===== config.mk =====
export PLATFORM = asap7
export DESIGN_NAME = hazard_stall_ctrl
export DESIGN_NICKNAME = d
export VERILOG_FILES = /design/src/rtl/hazard_stall_ctrl_pkg.sv /design/src/rtl/hazard_stall_ctrl_md_busy_timer.sv /design/src/rtl/hazard_stall_ctrl.sv
export SDC_FILE = /design/constraint.sdc
export NUM_CORES = 1
export LEC_CHECK = 0
export BUFFER_PORTS_ARGS = -buffer_cell BUFx4_ASAP7_75t_R
export CORE_MARGIN = 1
export CORE_UTILIZATION = 45
export CORNER = BC
export CTS_BUF_LIST = BUFx8_ASAP7_75t_R
export CTS_CLUSTER_SIZE = 14
export DETAILED_ROUTE_END_ITERATION = 8
export PLACE_DENSITY = 0.79
export SYNTH_ARGS = -nofsm -noshare
export SYNTH_HDL_FRONTEND = slang
export SYNTH_SLANG_ARGS = --single-unit
export TNS_END_PERCENT = 5

===== constraint.sdc =====
# times in ps, capacitances in fF
create_clock -name clk -period 295 [get_ports clk]
set_clock_uncertainty 15 [all_clocks]
set_input_delay 29.5 -clock clk [delete_from_list [all_inputs] [get_ports clk]]
set_output_delay 29.5 -clock clk [all_outputs]
set_load 2 [all_outputs]

===== src/rtl/hazard_stall_ctrl_pkg.sv =====
// hazard_stall_ctrl_pkg: shared pipeline encodings and defaults for the hazard/stall controller.
package hazard_stall_ctrl_pkg;
    typedef enum logic [1:0] {T0 = 2'd0, T1 = 2'd1, T2 = 2'd2, TNEVER = 2'd3} tuse_e;
    localparam int MULT_LAT_DEF = 5;
    localparam int DIV_LAT_DEF  = 10;
    localparam logic [4:0] REG_ZERO = 5'd0;
endpackage


===== src/rtl/hazard_stall_ctrl_md_busy_timer.sv =====
// md_busy_timer: multiply/divide busy window; a start reloads the latency, otherwise count down to zero.
module md_busy_timer
    import hazard_stall_ctrl_pkg::*;
#(
    parameter int MULT_LAT = MULT_LAT_DEF,
    parameter int DIV_LAT  = DIV_LAT_DEF,
    parameter int CNT_W    = 4
) (
    input  logic clk,
    input  logic reset,
    input  logic start_i,
    input  logic div_i,
    output logic busy_o
);
    logic [CNT_W-1:0] cnt_q, cnt_d;

    always_comb begin
        cnt_d = start_i ? (div_i ? CNT_W'(DIV_LAT) : CNT_W'(MULT_LAT))
              : (cnt_q != '0) ? cnt_q - 1'b1 : cnt_q;
    end

    always_ff @(posedge clk or posedge reset) begin
        if (reset) cnt_q <= '0;
        else       cnt_q <= cnt_d;
    end

    assign busy_o = (cnt_q != '0);
endmodule


===== src/rtl/hazard_stall_ctrl.sv =====
// hazard_stall_ctrl: Tuse/Tnew and mult/div hazard detection driving F/D and D/E pipeline controls.
module hazard_stall_ctrl
    import hazard_stall_ctrl_pkg::*;
#(
    parameter int MULT_LAT = MULT_LAT_DEF,
    parameter int DIV_LAT  = DIV_LAT_DEF,
    parameter int CNT_W    = 4
) (
    input  logic        clk,
    input  logic        reset,
    input  logic [4:0]  a_rs_D,
    input  logic [4:0]  a_rt_D,
    input  logic [1:0]  tuse_rs_D,
    input  logic [1:0]  tuse_rt_D,
    input  logic        md_use_D,
    input  logic [4:0]  a_WB_E,
    input  logic [1:0]  tnew_E,
    input  logic [4:0]  a_WB_M,
    input  logic [1:0]  tnew_M,
    input  logic        md_start_E,
    input  logic        md_div_E,
    output logic        PC_EN,
    output logic        FD_EN,
    output logic        DE_EN,
    output logic        DE_clr,
    output logic        stall,
    output logic        md_busy,
    output logic [31:0] stall_cnt
);
    logic        stall_rs, stall_rt, stall_md;
    logic [31:0] stall_cnt_q, stall_cnt_d;

    md_busy_timer #(.MULT_LAT(MULT_LAT), .DIV_LAT(DIV_LAT), .CNT_W(CNT_W)) u_timer (
        .clk     (clk),
        .reset   (reset),
        .start_i (md_start_E),
        .div_i   (md_div_E),
        .busy_o  (md_busy)
    );

    always_comb begin
        stall_rs = (a_rs_D != REG_ZERO) &&
                   ((a_rs_D == a_WB_E && tuse_rs_D < tnew_E) ||
                    (a_rs_D == a_WB_M && tuse_rs_D < tnew_M));
        stall_rt = (a_rt_D != REG_ZERO) &&
                   ((a_rt_D == a_WB_E && tuse_rt_D < tnew_E) ||
                    (a_rt_D == a_WB_M && tuse_rt_D < tnew_M));
        stall_md = md_use_D && (md_busy || md_start_E);
        // Held low during reset so the pipeline runs freely until released.
        stall    = ~reset & (stall_rs | stall_rt | stall_md);
        PC_EN    = ~stall;
        FD_EN    = ~stall;
        DE_EN    = 1'b1;
        DE_clr   = stall;
        stall_cnt_d = stall ? stall_cnt_q + 32'd1 : stall_cnt_q;
    end

    always_ff @(posedge clk or posedge reset) begin
        if (reset) stall_cnt_q <= '0;
        else       stall_cnt_q <= stall_cnt_d;
    end

    assign stall_cnt = stall_cnt_q;
endmodule

# Word level (Yosys, flattened, before mapping)
# Cells that the tools add are included.
# word_totals
register_bits	36
in_bits	33
out_inout_bits	38
word_cells	34
# op_classes
add_sub_neg	2
n_lt_le_gt_ge	4
eq_ne	4
n_mux	3
bitwise	5
reduce_logical	14
# ops
operator	n
32-bit by 1-bit adder with 32-bit output (second input constant)	1
5-bit == test	4
4-bit 2-to-1 mux	3
5-bit nonzero test	2
2-bit less-than comparator	4
1-bit logical AND	7
4-bit nonzero test	1
4-bit by 1-bit subtractor with 4-bit output (second input constant)	1
1-bit logical OR	3
1-bit inverter	2
1-bit OR	2
2-bit nonzero test	1
1-bit AND	1

# Depth between registers and ports, before layout
# Gate-level depths: netlist (run 1).
# logic_depth
depth_word	8
ltp_mapped	9
mapped_depth_nobuf	7

# Hierarchy
# From an unflattened synthesis (run 1), not the netlist that was laid out.
# hier_totals
hier_cells	233
hier_area_um2	33.490
# modules_own_cells
module	n_inst	cells_per_inst	area_each_um2	seq_area_each_um2
hazard_stall_ctrl	1	207	30.137	12.131
md_busy_timer	1	26	3.353	1.516

# Least setup slack after synthesis (run 1)
# Ideal clock, no wire load.
# synth_timing
path_type	register to register
from	reg stall_cnt_q[0] (netlist: stall_cnt[0])
to	reg stall_cnt_q[30] (netlist: stall_cnt[30])
setup_time_ps	15.3
arrival_ps	281.6
required_time_ps	264.7
setup_slack_ps	-16.9
path_stages_with_launch	9
n_path_buf	1
period_less_slack_ps	311.9
cell_sequence	DFFASRHQNx1 > OR5x1 > OR4x1 > BUFx6f > OR4x1 > OR5x1 > OR3x1 > OR5x1 > XNOR2x1
# synth_via
elab_chain_len	1
# synth_rtl
element	line	text
from (decl)	hazard_stall_ctrl.sv:31	logic [31:0] stall_cnt_q, stall_cnt_d;
from (signal assigned)	hazard_stall_ctrl.sv:60	else stall_cnt_q <= stall_cnt_d;
32-bit by 1-bit adder with 32-bit output	hazard_stall_ctrl.sv:55	stall_cnt_d = stall ? stall_cnt_q + 32'd1 : stall_cnt_q;
# No other way between the ends.
# A chain may end at the register's enable or synchronous reset.

# Worst setup path after layout (run 1)
# layout_timing
from	reg stall_cnt_q[3] (netlist: stall_cnt[3])
to	reg stall_cnt_q[30] (netlist: stall_cnt[30])
# Same word-level chain as after synthesis.

==> summary.txt, run 1 <==
Placed cell count = 385
Initial Util = 0.4625
Total power = 0.5681 mW
WL M2 = 198 um
Avg Inst Size Synth = 0.1492 um2
Internal power = 0.3883 mW
Yosys warnings = 1
Ys async rst share = 1.000
Max Slew Vio Count = 0
Die footprint = 111.1 um2
Vias in the first global route = 2347
Top cells by count, synth = XNOR2x2, INVx1, DFFASRHQNx1
First-pass GRT wire length = 1018 um
FP Rows = 31
Fin. Hold Viols = 0
Worst Tran Pin Value = 74.13 ps
Critical path peak fanout = 4
GRT overflow = 0
Leakage = 25.36 nW
Chip Width = 10.54 um
CTS tree = done
Post-Synthesis Cells = 220
Final setup violation count = 0
Post-cts resize count = 0
Clock Sink Count = 36
Worst IR drop on VDD = 3.138 mV
Switching power = 0.1798 mW
#FFs+latches synth = 36
Fill cells = 360
Final Core Density = 0.6273
Clock network power share = 0.264
Clock Tree Buf Depth = 2
Largest net degree at the start of global routing = 33
Routed wire length = 603 um
Comb pwr share = 0.389
CTS clock-pin slew for the worst setup and hold paths = 12 ps
Top cells by area, synth = DFFASRHQNx1, XNOR2x2, INVx1
Rel. slew slack = 0.7683
M4 routed wirelength = 77 um
Fmax = 3493 MHz
Sequential Power Share = 0.347
Via Count = 2380
Crit path required time = 302 ps
Switching share of power = 0.3164
Core area = 70.96 um2
Max-cap violations = 0
Die Height = 10.54 um
Iteration-0 DRC Markers = 42
Seq/Total Area, Yosys = 0.4158
Worst setup SP type = register
Via density = 6.010
CTS buffer count = 5
Fin crit share = 0.9706
I/O Buffers = 69
Remaining DRCs = 0
Share of the synthesized area in the top cell type = 0.4158
Antenna-violating nets left = 0
CTS root buffer = BUFx8
Nets = 366
GRT Overall Usage = 0.06930
Distinct cells, synth = 24
WL per Instance = 1.523 um
Post-DP HPWL = 506.3 um
CP Class = register to register
RSZ-0062 raised after global routing = no
Ports = 71
Post-Layout Cell Count = 396
Area of the multi-input gates = 16.58 um2
Ratio of cells with drive above 1 in the final layout = 0.4521
R2r setup slk = 9 ps
Worst skew pair latency = 36 ps
Critical Path AT = 293 ps
Fin Hold WS = 4.485 ps
Hold WC Path Type = primary input to register
Top-count cell post-synth = XNOR2x2
M3 Wirelength = 306 um
First-pass iteration count of the detailed router = 2
Leading area contributor after synthesis = DFFASRHQNx1
Pwr Density = 12760 mW/mm2
Post-Syn Area = 32.82 um2
Ys flop type = DFFASRHQNx1
Fin area = 44.51 um2
Htree depth = 2
Dpl cell area = 43.20 um2
Fin crit period = 286.3 ps
Outcome = completed
Layout overhead on the synthesized area = 35.63%
Antenna diodes = 0
Post-CTS setup buffer count = 0
Hold_buf cts = 3
Sequential cell area = 13.65 um2
CP Capture Type = register
GP Congestion = 0.5560
logic make-up after synthesis:
kind of cell / synth area share
xor gates and xnor gates: 0.2497
and+or+nand+nor: 0.1990
other: 0.001333
buffers and inverters: 0.07774
AOI/OAI and AO/OA: 0.04842
DFF: 0.4158
adders and majority gates: 0.007996
per-stage QoR:
stage	TNS, ps	setup WS, ps
after global routing	0	0.1877
after CTS	0	8.485
after detailed placement	0	10.44
after floorplan	-23.26	-14.09
final	0	8.675
after global placement	0	13.71
placed cells by master (no fill, tap or decap), drive strengths merged:
cell type,Yosys,layout
BUF,10,85
XNOR2,51,51
INV,40,43
TIEHI,1,37
DFFASRHQN,36,36
OR3,19,19
OR4,15,15
OR5,11,11
AND2,5,5
AND5,4,4
AO22,4,4
NAND2,4,4
NOR2,4,4
OA21,3,3
OR2,3,3
OAI21,3,3
MAJ,2,2
AND3,1,1
AOI221,1,1
AO21,1,1
AND4,1,1
AOI21,1,1
flip-flops by register name, summed over array words and instances (netlist names):
name,count
stall_cnt,32
u_timer.cnt_q,4
cell type report:
type,count,area share
Multi-Input combinational cell,133,0.3724
Inverter,40,0.03931
Clock inverter,3,0.004913
Tap cell,62,0.04062
Tie cell,37,0.03636
Sequential cell,36,0.3066
Timing Repair Buffer,80,0.1802
Clock buffer,5,0.01965
critical path: stages (launching register included):
cell and delay, ps:
DFFASRHQNx1 45, OR5x1 43, OR4x1 31, OR4x1 33
OR5x1 33, OR3x1 24, OR5x1 36, XNOR2x1 10
routing by layer:
metal  GRT usage  share of wire
M7             0              0
M2        0.1289           0.33
M3        0.1433           0.51
M6             0              0
M5       0.02546          0.036
M4       0.04126           0.13
final timing paths:
kind                       cells past startpoint          endpoint           from
setup / recovery                               7     stall_cnt[30]   stall_cnt[3]
hold reg to reg                                2     stall_cnt[30]  stall_cnt[30]
min in group asynchronous                      3      stall_cnt[7]          reset
max in group asynchronous                      4  u_timer.cnt_q[3]          reset
hold / removal                                 3  u_timer.cnt_q[1]     md_start_E
setup reg to reg                               7     stall_cnt[30]   stall_cnt[3]
power groups by stage:
stage                     Sequential [mW]  Combinational [mW]  Clock [mW]
after floorplan                     0.204               0.128           0
after global placement              0.199               0.220           0
after detailed placement            0.200               0.221           0
after CTS                           0.197               0.222       0.151
after global routing                0.199               0.230       0.156
final                               0.197               0.221       0.150
Power figures use the tool's default switching activity.
==> run 2: changes to the inputs <==
Clock period 295 ps to 230 ps, I/O delays scaled along.
==> run 2 against run 1 <==
Net effect: the flow now finishes with violations (negative setup slack); global-route usage up 0.24 points; critical path depth unchanged; first-iteration DRC count down 21%; final area up 5.3%; sequential share of layout area down 1.5 points; worst setup slack worse by 59 ps; combinational power up 44%; largest cell class unchanged; largest power group unchanged; highest routed layer unchanged.
==> summary.txt, run 2 (same netlist as run 1, synthesis figures left out) <==
CTS buffer count = 5
Routed wire length = 620 um
Chip Width = 10.54 um
GP Congestion = 0.5622
Hold WC Path Type = primary input to register
Rel. slew slack = 0.7484
Critical Path AT = 287 ps
Final worst setup slack = -50.61 ps
Failing checks = negative setup slack
Worst setup SP type = register
Antenna-violating nets left = 0
Setup WS pre-CTS = -50.51 ps
Vias in the first global route = 2415
Clock Tree Buf Depth = 2
CP Capture Type = register
Iteration-0 DRC Markers = 33
Worst IR drop on VDD = 4.896 mV
Most frequent cells in the layout = BUFx4, XNOR2x2, INVx1
R2r startpoint = stall_cnt[0]
Die Height = 10.54 um
Largest register FFs = 32
Die footprint = 111.1 um2
Initial Util = 0.4625
Placed cell count = 408
Via Count = 2413
GRT overflow = 0
M4 routed wirelength = 82 um
Timing endpoint of the critical path = stall_cnt[30]
Max-cap violations = 0
WL per Instance = 1.473 um
Fin crit period = 280.6 ps
Pwr Density = 16310 mW/mm2
Dpl cell area = 45.21 um2
Fin crit share = 1.220
Post-DP HPWL = 516.7 um
CTS root buffer = BUFx8
WL M2 = 206 um
Most common cell after layout, fill and taps aside = BUFx4
CP Class = register to register
Max Slew Vio Count = 0
R2r setup slk = -51 ps
GRT Overall Usage = 0.07165
Post-Layout Cell Count = 421
Largest net degree at the start of global routing = 37
RSZ-0062 raised after global routing = yes
CTS tree = done
Ports = 71
Nets = 391
Clock Sink Count = 36
Fin Hold WS = 4.054 ps
R2R depth = 7
Antenna diodes = 0
Via density = 5.732
Worst skew pair latency = 36 ps
M3 Wirelength = 306 um
Outcome = finished with violations
Crit path required time = 236 ps
Core area = 70.96 um2
Layout overhead on the synthesized area = 42.78%
I/O Buffers = 69
Setup_tns = -433.2 ps
Worst Tran Pin Value = 80.50 ps
Fmax = 3564 MHz
CTS clock-pin slew for the worst setup and hold paths = 11 ps
FP Rows = 31
Htree depth = 2
First element of the critical path = stall_cnt[0]
Critical path peak fanout = 3
Final setup violation count = 17
Leakage = 27.68 nW
Ratio of cells with drive above 1 in the final layout = 0.4903
Fin. Hold Viols = 0
First-pass GRT wire length = 1053 um
Reg-to-reg endpoint = stall_cnt[30]
Fin area = 46.86 um2
Remaining DRCs = 0
First-pass iteration count of the detailed router = 3
run 2: area by class of cell:
| class | instances | area [um2] |
|---|---|---|
| tie | 37 | 1.618 |
| sequential | 36 | 13.65 |
| inverter | 40 | 1.764 |
| clock buffer | 6 | 1.050 |
| timing repair buffer | 105 | 10.25 |
| multi-input combinational | 133 | 16.64 |
| clock inverter | 2 | 0.08748 |
| fill | 368 | 24.10 |
| tap | 62 | 1.808 |
run 2: power by group:
part           switching (mW)  internal (mW)  total [mW]
clock                  0.0789          0.120       0.199
combinational           0.128          0.190       0.318
sequential             0.0223          0.225       0.247
run 2: how the worst min path moves through the flow:
stage	from	end	slack [ps]	cells after the start
6_report	md_div_E	u_timer.cnt_q[0]	4	4
5_1_grt	md_div_E	u_timer.cnt_q[0]	5	4
4_1_cts	md_div_E	u_timer.cnt_q[0]	4	4
3_5_place_dp	md_start_E	u_timer.cnt_q[1]	24	2
3_3_place_gp	md_start_E	u_timer.cnt_q[1]	24	2
2_1_floorplan	md_div_E	u_timer.cnt_q[1]	13	2
run 2: worst max-delay path: stages, from the launching register on:
cell         delay, ps
DFFASRHQNx1         42
OR5x1               39
OR4x1               31
OR4x1               33
OR5x1               34
OR3x1               24
OR5x1               36
XNOR2x1             10
run 2: routing by layer:
metal	part of all wire	global-route usage
M6	0	0
M2	0.33	0.1376
M7	0	0
M4	0.13	0.04272
M3	0.49	0.1444
M5	0.039	0.02660
run 2: timing repair:
item | in CTS | in global routing
pin swaps | 8 | 5
endpoints found under the setup margin | 17 | 20
hold endpoints to repair | 3 | 0
resized for setup | 6 | 0
hold buffers | 4 | 0
setup buffers | 0 | 1
run 2: through the flow:
stage,total power [mW],util
floorplan,0.4257,-
global placement,0.5626,0.6371
detailed placement,0.5661,0.6371
CTS,0.7669,0.6591
global route,0.7883,0.6604
finish,0.7641,0.6604
